**src/rtl/mem_access_unit_pkg.sv**
```systemverilog
// rtl/mem_access_unit_pkg.sv - shared types and constants for the MEM-stage access unit
package mem_access_unit_pkg;

  localparam int DATA_W_DEF      = 64;
  localparam int REG_W_DEF       = 5;
  localparam int TIMEOUT_CYC_DEF = 16;

  // Doubleword accesses must have the low three address bits clear.
  localparam logic [2:0] ALIGN_MASK = 3'b111;

  typedef enum logic [1:0] {
    ST_IDLE = 2'd0,
    ST_BUSY = 2'd1,
    ST_DONE = 2'd2
  } mau_state_e;

  function automatic logic is_aligned(input logic [2:0] low_bits);
    return (low_bits & ALIGN_MASK) == 3'b000;
  endfunction

endpackage

```
**src/rtl/mem_access_unit_branch_resolve.sv**
```systemverilog
// rtl/mem_access_unit_branch_resolve.sv - combinational branch decision and redirect target
module branch_resolve #(
  parameter int DATA_W = 64
) (
  input  logic              branch,
  input  logic              uncond_branch,
  input  logic              branch_reg,
  input  logic              not_zero,
  input  logic              zero,
  input  logic              stall,
  input  logic [DATA_W-1:0] reg_target,
  input  logic [DATA_W-1:0] branch_target,
  output logic              take,
  output logic              flush,
  output logic [DATA_W-1:0] pc_target
);

  // A redirect is only honoured once the instruction is no longer held by a stall.
  always_comb begin
    take      = uncond_branch | branch_reg | (branch & zero) | (not_zero & ~zero);
    flush     = take & ~stall;
    pc_target = branch_reg ? reg_target : branch_target;
  end

endmodule

```
**src/rtl/mem_access_unit.sv**
```systemverilog
// rtl/mem_access_unit.sv - MEM stage: data-memory req/ack sequencing, stall and branch resolution
module mem_access_unit
  import mem_access_unit_pkg::*;
#(
  parameter int DATA_W      = DATA_W_DEF,
  parameter int REG_W       = REG_W_DEF,
  parameter int TIMEOUT_CYC = TIMEOUT_CYC_DEF
) (
  input  logic              clock,
  input  logic              reset,
  input  logic              mem_read,
  input  logic              mem_write,
  input  logic              mem_to_reg,
  input  logic              branch,
  input  logic              uncond_branch,
  input  logic              branch_reg,
  input  logic              not_zero,
  input  logic              zero,
  input  logic [DATA_W-1:0] alu_result,
  input  logic [DATA_W-1:0] store_data,
  input  logic [DATA_W-1:0] reg_target,
  input  logic [DATA_W-1:0] branch_target,
  input  logic [REG_W-1:0]  write_register,
  output logic              dmem_req,
  output logic              dmem_we,
  output logic [DATA_W-1:0] dmem_addr,
  output logic [DATA_W-1:0] dmem_wdata,
  input  logic              dmem_ack,
  input  logic [DATA_W-1:0] dmem_rdata,
  output logic              stall,
  output logic              pc_src,
  output logic [DATA_W-1:0] pc_target,
  output logic              flush,
  output logic [DATA_W-1:0] wb_data,
  output logic [REG_W-1:0]  wb_register,
  output logic              wb_mem_to_reg,
  output logic              mem_fault
);

  localparam int CNT_W = $clog2(TIMEOUT_CYC + 1);
  localparam logic [CNT_W-1:0] CNT_LAST = CNT_W'(TIMEOUT_CYC - 1);

  mau_state_e        state_q, state_d;
  logic [CNT_W-1:0]  cnt_q, cnt_d;
  logic [DATA_W-1:0] load_buf_q, load_buf_d;
  logic              req_q, req_d;
  logic              we_q, we_d;
  logic [DATA_W-1:0] addr_q, addr_d;
  logic [DATA_W-1:0] wdata_q, wdata_d;
  logic              fault_q, fault_d;

  logic              access;
  logic              legal;
  logic              take;

  // Classify the instruction sitting in EX/MEM.
  always_comb begin
    access = mem_read | mem_write;
    legal  = access & is_aligned(alu_result[2:0]) & ~(mem_read & mem_write);
  end

  // Transaction sequencing: next state, memory-port registers, stall and write-back data.
  always_comb begin
    state_d    = state_q;
    cnt_d      = cnt_q;
    load_buf_d = load_buf_q;
    req_d      = req_q;
    we_d       = we_q;
    addr_d     = addr_q;
    wdata_d    = wdata_q;
    fault_d    = 1'b0;
    stall      = 1'b0;
    wb_data    = alu_result;

    unique case (state_q)
      ST_IDLE: begin
        // A stray ack here (e.g. left over from before a reset) is deliberately ignored.
        if (legal) begin
          stall   = 1'b1;
          req_d   = 1'b1;
          we_d    = mem_write;
          addr_d  = alu_result;
          wdata_d = store_data;
          cnt_d   = '0;
          state_d = ST_BUSY;
        end else if (access) begin
          fault_d = 1'b1;
          wb_data = '0;
        end
      end
      ST_BUSY: begin
        stall = 1'b1;
        cnt_d = cnt_q + CNT_W'(1);
        if (dmem_ack) begin
          // An ack arriving on the last allowed cycle still completes normally.
          load_buf_d = dmem_rdata;
          req_d      = 1'b0;
          state_d    = ST_DONE;
        end else if (cnt_q == CNT_LAST) begin
          load_buf_d = '0;
          fault_d    = 1'b1;
          req_d      = 1'b0;
          state_d    = ST_DONE;
        end
      end
      ST_DONE: begin
        // EX/MEM advances at this edge, so always leave DONE to avoid reissuing.
        wb_data = mem_read ? load_buf_q : alu_result;
        state_d = ST_IDLE;
      end
      default: begin
        state_d = ST_IDLE;
      end
    endcase
  end

  // State and memory-port registers; reset aborts any transaction without a fault.
  always_ff @(posedge clock) begin
    if (reset) begin
      state_q    <= ST_IDLE;
      cnt_q      <= '0;
      load_buf_q <= '0;
      req_q      <= 1'b0;
      we_q       <= 1'b0;
      addr_q     <= '0;
      wdata_q    <= '0;
      fault_q    <= 1'b0;
    end else begin
      state_q    <= state_d;
      cnt_q      <= cnt_d;
      load_buf_q <= load_buf_d;
      req_q      <= req_d;
      we_q       <= we_d;
      addr_q     <= addr_d;
      wdata_q    <= wdata_d;
      fault_q    <= fault_d;
    end
  end

  // Drive the registered memory port and MEM/WB passthroughs.
  always_comb begin
    dmem_req      = req_q;
    dmem_we       = we_q;
    dmem_addr     = addr_q;
    dmem_wdata    = wdata_q;
    mem_fault     = fault_q;
    wb_register   = write_register;
    wb_mem_to_reg = mem_to_reg;
    pc_src        = flush;
  end

  branch_resolve #(
    .DATA_W(DATA_W)
  ) u_branch_resolve (
    .branch        (branch),
    .uncond_branch (uncond_branch),
    .branch_reg    (branch_reg),
    .not_zero      (not_zero),
    .zero          (zero),
    .stall         (stall),
    .reg_target    (reg_target),
    .branch_target (branch_target),
    .take          (take),
    .flush         (flush),
    .pc_target     (pc_target)
  );

endmodule
```
**config.mk**
```make
export PLATFORM = asap7
export DESIGN_NAME = mem_access_unit
export DESIGN_NICKNAME = d
export VERILOG_FILES = /design/src/rtl/mem_access_unit_pkg.sv /design/src/rtl/mem_access_unit_branch_resolve.sv /design/src/rtl/mem_access_unit.sv
export SDC_FILE = /design/constraint.sdc
export NUM_CORES = 1
export LEC_CHECK = 0
export BUFFER_PORTS_ARGS = -buffer_cell BUFx3_ASAP7_75t_R
export CAP_MARGIN = 0
export CORE_ASPECT_RATIO = 0.7
export CORE_UTILIZATION = 35
export CORNER = BC
export CTS_CLUSTER_DIAMETER = 40
export DETAILED_ROUTE_END_ITERATION = 8
export PLACE_DENSITY = 0.73
export SETUP_SLACK_MARGIN = 40.0
export SLEW_MARGIN = 20
export SYNTH_ARGS = -nofsm -noshare
export SYNTH_HDL_FRONTEND = slang
export SYNTH_SLANG_ARGS = --single-unit
```
**constraint.sdc**
```tcl
# times in ps, capacitances in fF
create_clock -name clock -period 530 [get_ports clock]
set_input_delay 26.5 -clock clock [delete_from_list [all_inputs] [get_ports clock]]
set_output_delay 26.5 -clock clock [all_outputs]
set_load 2 [all_outputs]
```
**asap7_excerpts/config.mk**
```make
# From asap7/config.mk (excerpt)
# A value set with ?= is a default, which the design's own settings replace.
export DONT_USE_CELLS          = *x1p*_ASAP7* *xp*_ASAP7*
export DONT_USE_CELLS          += SDF* ICG*
export MIN_ROUTING_LAYER       ?= M2
export MIN_CLK_ROUTING_LAYER   ?= M4
export MAX_ROUTING_LAYER       ?= M7
```
**asap7_excerpts/tech.lef**
```lef
# From asap7/lef/asap7_tech_1x_201209.lef (excerpt)
LAYER M2
  TYPE ROUTING ;
  DIRECTION HORIZONTAL ;
  WIDTH 0.018 ;
  PITCH 0.045 0.036 ;
END M2
LAYER M3
  TYPE ROUTING ;
  DIRECTION VERTICAL ;
  PITCH 0.036 ;
  WIDTH 0.018 ;
END M3
LAYER M4
  TYPE ROUTING ;
  DIRECTION HORIZONTAL ;
  PITCH 0.048 ;
  WIDTH 0.024 ;
END M4
LAYER M5
  TYPE ROUTING ;
  DIRECTION VERTICAL ;
  PITCH 0.048 ;
  WIDTH 0.024 ;
END M5
LAYER M6
  TYPE ROUTING ;
  DIRECTION HORIZONTAL ;
  PITCH 0.064 ;
  WIDTH 0.032 ;
END M6
LAYER M7
  TYPE ROUTING ;
  DIRECTION VERTICAL ;
  PITCH 0.064 ;
  WIDTH 0.032 ;
  TYPE ROUTING ;
  DIRECTION VERTICAL ;
END M7
# From asap7/lef/asap7sc7p5t_28_R_1x_220121a.lef (excerpt)
SITE asap7sc7p5t
  CLASS CORE ;
  SIZE 0.054 BY 0.270 ;
END asap7sc7p5t
```
**asap7_excerpts/setRC.tcl**
```tcl
# From asap7/setRC.tcl (excerpt)
# kohm/um and fF/um, for estimates until the routed wires are extracted.
set_layer_rc -layer M2 -resistance 4.62311E-02 -capacitance 1.84542E-01
set_layer_rc -layer M3 -resistance 3.63251E-02 -capacitance 1.53955E-01
set_layer_rc -layer M4 -resistance 2.03083E-02 -capacitance 1.89434E-01
set_layer_rc -layer M5 -resistance 1.93005E-02 -capacitance 1.71593E-01
set_layer_rc -layer M6 -resistance 1.18619E-02 -capacitance 1.76146E-01
set_layer_rc -layer M7 -resistance 1.25311E-02 -capacitance 1.47030E-01
set_wire_rc -signal -resistance 3.23151E-02 -capacitance 1.73323E-01
set_wire_rc -clock -resistance 5.13971E-02 -capacitance 1.44549E-01
```
**asap7_excerpts/cells.lib**
```liberty
/* Excerpt of the cell library that the flow read, with its values unchanged. It holds, for a
   selection of cell families, the type with the most instances after synthesis. It also covers part
   of the worst setup path after synthesis. Delay tables are given for some arcs of that path, cut
   to the rows and columns near its slews and loads. Of an arc's conditions, only those that set its
   delay on the path are kept. The other tables are samples, cut to their first index points. All
   files have the units and conditions of the first. Everything else is left out. */
/* asap7/lib/NLDM/asap7sc7p5t_AO_RVT_FF_nldm_211120.lib.gz */
library (asap7sc7p5t_AO_RVT_FF_nldm_211120) {
  delay_model : table_lookup;
  capacitive_load_unit (1,ff);
  leakage_power_unit : "1pW";
  time_unit : "1ps";
  voltage_unit : "1V";
  nom_temperature : 0;
  nom_voltage : 0.77;
  operating_conditions (PVT_0P77V_0C) {
    process : 1;
    temperature : 0;
    voltage : 0.77;
  }
  lu_table_template (delay_template_7x7_x1) {
    variable_1 : input_net_transition;
    variable_2 : total_output_net_capacitance;
  }
  cell (AO32x1_ASAP7_75t_R) {
    area : 0.11664;
    pin (Y) {
      direction : output;
      function : "(A1 * A2 * A3) + (B1 * B2)";
      max_capacitance : 46.08;
      timing () {
        related_pin : "B1";
        timing_sense : positive_unate;
        timing_type : combinational;
        when : "(A1 * A2 * !A3 * B2)";
        cell_fall (delay_template_7x7_x1) {
          index_1 ("5, 10");
          index_2 ("0.72, 1.44");
          values ( \
            "20.4311, 22.8672", \
            "21.7358, 24.1981" \
          );
        }
      }
    }
    pin (A1) {
      direction : input;
      capacitance : 0.555933;
    }
    pin (A2) {
      direction : input;
      capacitance : 0.469737;
    }
    pin (A3) {
      direction : input;
      capacitance : 0.517448;
    }
    pin (B1) {
      direction : input;
      capacitance : 0.485909;
    }
    pin (B2) {
      direction : input;
      capacitance : 0.443089;
    }
  }
}
/* asap7/lib/NLDM/asap7sc7p5t_INVBUF_RVT_FF_nldm_220122.lib.gz */
library (asap7sc7p5t_INVBUF_RVT_FF_nldm_211120) {
  lu_table_template (delay_template_7x7_x1) {
    variable_1 : input_net_transition;
    variable_2 : total_output_net_capacitance;
  }
  cell (BUFx2_ASAP7_75t_R) {
    area : 0.0729;
    leakage_power () {
      value : 86.9786;
    }
    pin (Y) {
      direction : output;
      function : "A";
      max_capacitance : 92.16;
    }
    pin (A) {
      direction : input;
      capacitance : 0.577042;
    }
  }
  cell (BUFx6f_ASAP7_75t_R) {
    area : 0.1458;
    pin (Y) {
      direction : output;
      function : "A";
      max_capacitance : 184.32;
      timing () {
        related_pin : "A";
        timing_sense : positive_unate;
        timing_type : combinational;
        cell_fall (delay_template_7x7_x1) {
          index_1 ("10, 20");
          index_2 ("2.88, 5.76, 11.52");
          values ( \
            "13.3651, 14.9841, 17.745", \
            "16.4406, 18.0847, 20.795" \
          );
        }
      }
    }
    pin (A) {
      direction : input;
      capacitance : 1.33316;
    }
  }
  cell (INVx1_ASAP7_75t_R) {
    area : 0.04374;
    leakage_power () {
      value : 32.6162;
    }
    pin (Y) {
      direction : output;
      function : "!A";
      max_capacitance : 46.08;
    }
    pin (A) {
      direction : input;
      capacitance : 0.683716;
    }
  }
}
/* asap7/lib/NLDM/asap7sc7p5t_OA_RVT_FF_nldm_211120.lib.gz */
library (asap7sc7p5t_OA_RVT_FF_nldm_211120) {
  lu_table_template (delay_template_7x7_x1) {
    variable_1 : input_net_transition;
    variable_2 : total_output_net_capacitance;
  }
  cell (OA211x2_ASAP7_75t_R) {
    area : 0.11664;
    leakage_power () {
      value : 109.87;
    }
    pin (Y) {
      direction : output;
      function : "(A1 * B * C) + (A2 * B * C)";
      max_capacitance : 92.16;
      timing () {
        related_pin : "B";
        timing_sense : positive_unate;
        timing_type : combinational;
        when : "(A1 * A2 * C)";
        cell_fall (delay_template_7x7_x1) {
          index_1 ("5, 10");
          index_2 ("1.44, 2.88");
          values ( \
            "25.5709, 28.4498", \
            "27.1545, 30.0301" \
          );
        }
      }
    }
    pin (A1) {
      direction : input;
      capacitance : 0.541166;
    }
    pin (A2) {
      direction : input;
      capacitance : 0.570419;
    }
    pin (B) {
      direction : input;
      capacitance : 0.437017;
    }
    pin (C) {
      direction : input;
      capacitance : 0.447261;
    }
  }
}
/* asap7/lib/NLDM/asap7sc7p5t_SIMPLE_RVT_FF_nldm_211120.lib.gz */
library (asap7sc7p5t_SIMPLE_RVT_FF_nldm_250407) {
  lu_table_template (delay_template_7x7) {
    variable_1 : input_net_transition;
    variable_2 : total_output_net_capacitance;
  }
  cell (OR2x2_ASAP7_75t_R) {
    area : 0.08748;
    cell_leakage_power : 106.799;
    leakage_power () {
      value : 106.799;
    }
    pin (Y) {
      direction : output;
      function : "(A) + (B)";
      max_capacitance : 92.16;
    }
    pin (A) {
      direction : input;
      capacitance : 0.574119;
    }
    pin (B) {
      direction : input;
      capacitance : 0.572042;
    }
  }
  cell (OR3x1_ASAP7_75t_R) {
    area : 0.08748;
    pin (Y) {
      direction : output;
      function : "(A) + (B) + (C)";
      max_capacitance : 46.08;
      timing () {
        related_pin : "B";
        timing_sense : positive_unate;
        timing_type : combinational;
        cell_fall (delay_template_7x7) {
          index_1 ("10, 20, 40");
          index_2 ("0.72, 1.44, 2.88, 5.76");
          values ( \
            "20.2748, 22.8326, 27.0857, 34.4821", \
            "22.4748, 25.0305, 29.2927, 36.6892", \
            "25.9875, 28.6273, 33.0291, 40.5594" \
          );
        }
      }
    }
    pin (A) {
      direction : input;
      capacitance : 0.653695;
    }
    pin (B) {
      direction : input;
      capacitance : 0.613187;
    }
    pin (C) {
      direction : input;
      capacitance : 0.646268;
    }
  }
  cell (OR5x1_ASAP7_75t_R) {
    area : 0.11664;
    pin (Y) {
      direction : output;
      function : "(A) + (B) + (C) + (D) + (E)";
      max_capacitance : 46.08;
      timing () {
        related_pin : "E";
        timing_sense : positive_unate;
        timing_type : combinational;
        cell_fall (delay_template_7x7) {
          index_1 ("10, 20");
          index_2 ("0.72, 1.44");
          values ( \
            "32.3439, 35.5111", \
            "33.7983, 36.968" \
          );
        }
      }
    }
    pin (A) {
      direction : input;
      capacitance : 0.56734;
    }
    pin (B) {
      direction : input;
      capacitance : 0.522478;
    }
    pin (C) {
      direction : input;
      capacitance : 0.520474;
    }
    pin (D) {
      direction : input;
      capacitance : 0.52088;
    }
    pin (E) {
      direction : input;
      capacitance : 0.561649;
    }
  }
}
/* asap7/lib/NLDM/asap7sc7p5t_SEQ_RVT_FF_nldm_220123.lib */
library (asap7sc7p5t_SEQ_RVT_FF_nldm_220123) {
  lu_table_template (delay_template_7x7) {
    variable_1 : input_net_transition;
    variable_2 : total_output_net_capacitance;
  }
  power_lut_template (passive_power_template_7x1) {
    variable_1 : input_transition_time;
  }
  cell (DFFHQNx1_ASAP7_75t_R) {
    area : 0.2916;
    leakage_power () {
      value : 150.698;
    }
    pin (QN) {
      direction : output;
      function : "IQN";
      max_capacitance : 46.08;
      timing () {
        related_pin : "CLK";
        timing_sense : non_unate;
        timing_type : rising_edge;
        cell_fall (delay_template_7x7) {
          index_1 ("5, 10");
          index_2 ("2.88, 5.76");
          values ( \
            "41.5655, 50.4255", \
            "43.095, 51.954" \
          );
        }
      }
    }
    pin (CLK) {
      direction : input;
      capacitance : 0.52201;
      internal_power () {
        when : "(!D * !QN)";
        fall_power (passive_power_template_7x1) {
          index_1 ("5, 10, 20");
          values ( \
            "0.729938, 0.724046, 0.718802" \
          );
        }
      }
    }
    pin (D) {
      direction : input;
      capacitance : 0.62135;
    }
    ff (IQN,IQNN) {
      clocked_on : "CLK";
      next_state : "!D";
    }
  }
}
```
# The excerpt's cells in the synthesized netlist
[synth_cells_by_type]
columns = ["lib_cell", "n", "total_area_um2"]
rows = [
  ["INVx1", 206, 9.010],
  ["DFFHQNx1", 202, 58.903],
  ["OA211x2", 190, 22.162],
  ["OR2x2", 126, 11.022],
  ["BUFx2", 105, 7.654],
  ["OR3x1", 70, 6.124],
  ["AO32x1", 66, 7.698],
  ["BUFx6f", 7, 1.021],
  ["OR5x1", 1, 0.117],
  ["other types (16)", 171, 15.805],
  ["total", 1144, 139.516],
]

# Worst setup path after synthesis, arc by arc
# Ideal clock, no wire load.
[synth_launch]
kind = "reg-to-reg"
launch_clk_at_ps = 0.0
[synth_arcs]
columns = ["lib_cell", "pins", "edge_in_out", "in_slew_ps", "fanout", "load_cap_fF", "arc_delay_ps", "out_arrival_ps"]
rows = [
  ["DFFHQNx1", "CLK->QN", "rise->fall", 0.0, 5, 4.69, 45.6, 45.6],
  ["OR3x1", "B->Y", "fall->fall", 33.2, 3, 1.85, 28.7, 74.2],
  ["OR5x1", "E->Y", "fall->fall", 14.6, 1, 0.43, 31.7, 106.0],
  ["OA211x2", "B->Y", "fall->fall", 9.8, 2, 1.91, 28.0, 134.0],
  ["BUFx6f", "A->Y", "fall->fall", 12.5, 10, 9.08, 17.3, 151.4],
  ["BUFx6f", "A->Y", "fall->fall", 11.2, 10, 4.86, 14.8, 166.2],
  ["AO32x1", "B1->Y", "fall->fall", 7.6, 1, 0.62, 20.8, 187.0],
]
[synth_path_end]
arrival_time_ps = 187.0
required_time_ps = 520.8
slack_ps = 333.8

==> impl_summary.log <==
[metrics] WL/cell: approximately 2.4 um
[metrics] clock insertion delay at the later pin of the skew report: around 60 ps
[metrics] CTS-repair resized insts: 0
[metrics] Cell variety after synth: 25
[metrics] NetSw: between 0.0003 and 0.0004 W
[metrics] register bit count reported by yosys: slightly above 200
[metrics] tightest slew margin relative to the limit: roughly 33%
[metrics] GP Congestion: 0.603
[metrics] number of H-tree levels: 1
[metrics] die span in y: 18.7 um
[metrics] post-CTS setup-driven buffer insertion count: 0
[metrics] via count of the first global-routing pass: 13243
[metrics] Iter 0 DRT Violations: approximately 280
[metrics] Least-Margin Pin Slew: 214 ps
[metrics] net switching fraction of the power: between 20 and 30%
[metrics] pins over their slew limit: 0
[metrics] core box area: 392 sq um
[metrics] CTS root buf: BUFx8
[metrics] dpl ws: between 200 and 250 ps
[metrics] arrival time worst endpoint: roughly 320 ps
[metrics] Cell Pwr Density: 6500 nW/um^2
[metrics] clk_skew: ~4.3 ps
[metrics] summed instance area of the synthesized netlist: ~140 sq um
[metrics] row cnt: 61
[metrics] grt total ovfl: 0
[metrics] DRT antenna net count: 0
[metrics] number of buffers added by the clock tree synthesis step: 12
[metrics] I/O Buffers: about 600
[metrics] post-detail-place hpwl: 3670 um
[metrics] Final nets: approximately 2200
[metrics] count of unresolved DRC violations after routing: 0
[metrics] initial core utilization: a little over a third
[metrics] total of endpoints with negative setup slack in the final report: 0
[metrics] maximum buffer depth of the clock tree: 3
[metrics] die width: between 20 and 30 um
[metrics] number of endpoints with negative hold slack in the final report: 0
[metrics] maximum operating frequency: 2.87 GHz
[metrics] status: finished clean
[metrics] sequential group share of total power: 44.6%
[metrics] layout cell share with drive strength beyond 1: roughly 67%
[metrics] Antenna Cells: 0
[metrics] final critical-path share of the clock period: about two thirds
[metrics] type of element launching the critical path: flip-flop
[metrics] cell-internal power: about 0.0010 W
[metrics] syn nets: between 1000 and 1500
[metrics] class of the most critical hold timing path: input pin to flip-flop
[metrics] min cycle time layout: approximately 350 ps
[metrics] maxcap violations: 0
[metrics] cell count of the worst reg-to-reg path: 4
[metrics] number of instances on the worst hold path: 3
[metrics] final WL: roughly 4900 um
[metrics] unrepaired setup endpoints after global routing: false
[metrics] smallest setup slack after layout: 182 ps
[metrics] maximum number of pins on one net before global-route repair: 75
[metrics] global-route wire length before repair: roughly 7100 um
[metrics] count of boundary I/O pins: 604
[metrics] peak supply drop: 0.00274 V
[metrics] Leak Pwr: 149 nW
[metrics] number of vias in the routed layout: around 14000
[metrics] nature of the critical path endpoint: output pin
[metrics] Max Fanout on Critical Path: 63
[metrics] average vias per placed instance: 6.90
[metrics] total clock sinks: between 200 and 250
[metrics] sum of negative setup slack: 0 ps
[metrics] first-pass detailed-route iteration total: 5
[metrics] clock slew seen by the registers of the worst setup and hold paths: 17 ps
[metrics] power share of the combinational group: 24.6%
[metrics] floorplan die area: ~480 sq um
[metrics] Synth-to-Final Area Change: 49.9%
[metrics] synthesized area per cell: around 0.12 sq um
[metrics] YS warnings: 1
[metrics] CTS tree: built
[metrics] critical path class: flip-flop to output pin
[metrics] Mapped Cells: roughly 1100
[metrics] data required time at the worst endpoint: between 500 and 600 ps
[metrics] fraction of power consumed by the clock network: 30.8%
[metrics] CTS Hold Buffers Added: 194
[metrics] portion of the post-synthesis area used by sequential elements: 42.2%
[metrics] GRT Overall Usage: between 10% and 20%
## logic make-up after synthesis
family | Yosys count | share of synthesized area, %
AOI/OAI and AO/OA | 335 | 26.7
xor gates and xnor gates | 1 | 0.115
adders and majority gates | 1 | 0.0941
buffers and inverters | 320 | 12.8
DFF | 202 | 42.2
and+or+nand+nor | 285 | 18.0
## per-stage QoR
| stage | area (sq um) | utilization, % | hold slack [ps] | std cells | power [W] |
|---|---|---|---|---|---|
| floorplan | 140 | - | 32.5 | 1144 | 0.000770 |
| global placement | 187 | 47.7 | 39.8 | 1752 | 0.000917 |
| detailed placement | 187 | 47.7 | 40.0 | 1752 | 0.000919 |
| CTS | 206 | 52.4 | 0.0839 | 1965 | 0.00136 |
| global route | 209 | 53.3 | 0.0886 | 2013 | 0.00139 |
| finish | 209 | 53.3 | 1.22 | 2013 | 0.00136 |
## layout make-up
type / instances / area, sq um
tap: 122 / 3.56
sequential: 202 / 58.9
fill: 1880 / 183
clock inverter: 3 / 0.306
multi-input combinational: 622 / 63.1
timing repair buffer: 842 / 70.2
clock buffer: 16 / 3.99
inverter: 206 / 9.03
## critical path, stage by stage, from the launching register on
cell and delay (ps):
DFFHQNx2 84, NOR2x2 86, OA211x2 52, BUFx3 16
## state kept, by name, summed over array words and instances, names as in the netlist
signal / count
dmem_addr: 64
dmem_wdata: 64
load_buf_q: 64
cnt_q: 5
state_q: 2
dmem_req: 1
dmem_we: 1
mem_fault: 1
## metal layers
| layer | share of wire [%] | wire, um | GRT usage (%) |
|---|---|---|---|
| M7 | 0.021 | 1 | 0 |
| M4 | 13 | 630 | 5.84 |
| M2 | 33 | 1610 | 23.0 |
| M5 | 9.1 | 443 | 5.29 |
| M6 | 0.082 | 4 | 0.0754 |
| M3 | 45 | 2170 | 22.4 |
## cells in the final DEF (no fill, tap or decap), types with 3 or more instances in the layout
cell type / instances
AO32x1: 66
OA21x2: 4
AND3x1: 9
OR3x1: 70
DFFHQNx1: 201
BUFx3: 598
OR2x2: 126
BUFx16f: 10
BUFx8: 3
AND2x2: 69
INVx1: 205
AO21x1: 67
OA211x2: 190
BUFx2: 244
## Yosys cell counts
cell type  instances  area (sq um)
AOI221x1           2         0.408
OAI21x1            2         0.233
NOR3x1             2         0.321
AND3x1            10         0.875
BUFx2            105          7.65
DFFHQNx1         202          58.9
AO32x1            66          7.70
XOR2x2             1         0.160
AOI21x1            2         0.233
NAND2x1            3         0.262
OR3x1             70          6.12
INVx1            206          9.01
OR2x2            126          11.0
NAND3x1            1         0.160
AO22x1             1         0.131
OA211x2          190          22.2
AND2x2            69          6.04
OR5x1              1         0.117
BUFx3              2         0.175
BUFx6f             7          1.02
OA21x2             4         0.408
NOR2x1             3         0.262
AO21x1            67          5.86
OAI22x1            1         0.146
MAJx2              1         0.131
## final timing paths
check,startpoint,end,slack (ps)
max,state_q[1],wb_data[38],182
min,alu_result[61],dmem_addr[61],1
max reg2reg,state_q[1],load_buf_q[9],202
min reg2reg,dmem_addr[0],dmem_addr[0],42
## power groups by stage
stage / clock network (W) / registers, W / logic, W
after floorplan: 0 / 0.000625 / 0.000145
after global placement: 0 / 0.000626 / 0.000292
after detailed placement: 0 / 0.000626 / 0.000293
after CTS: 0.000425 / 0.000607 / 0.000327
after global routing: 0.000439 / 0.000606 / 0.000346
final: 0.000419 / 0.000606 / 0.000334
Power figures use the tool's default switching activity.
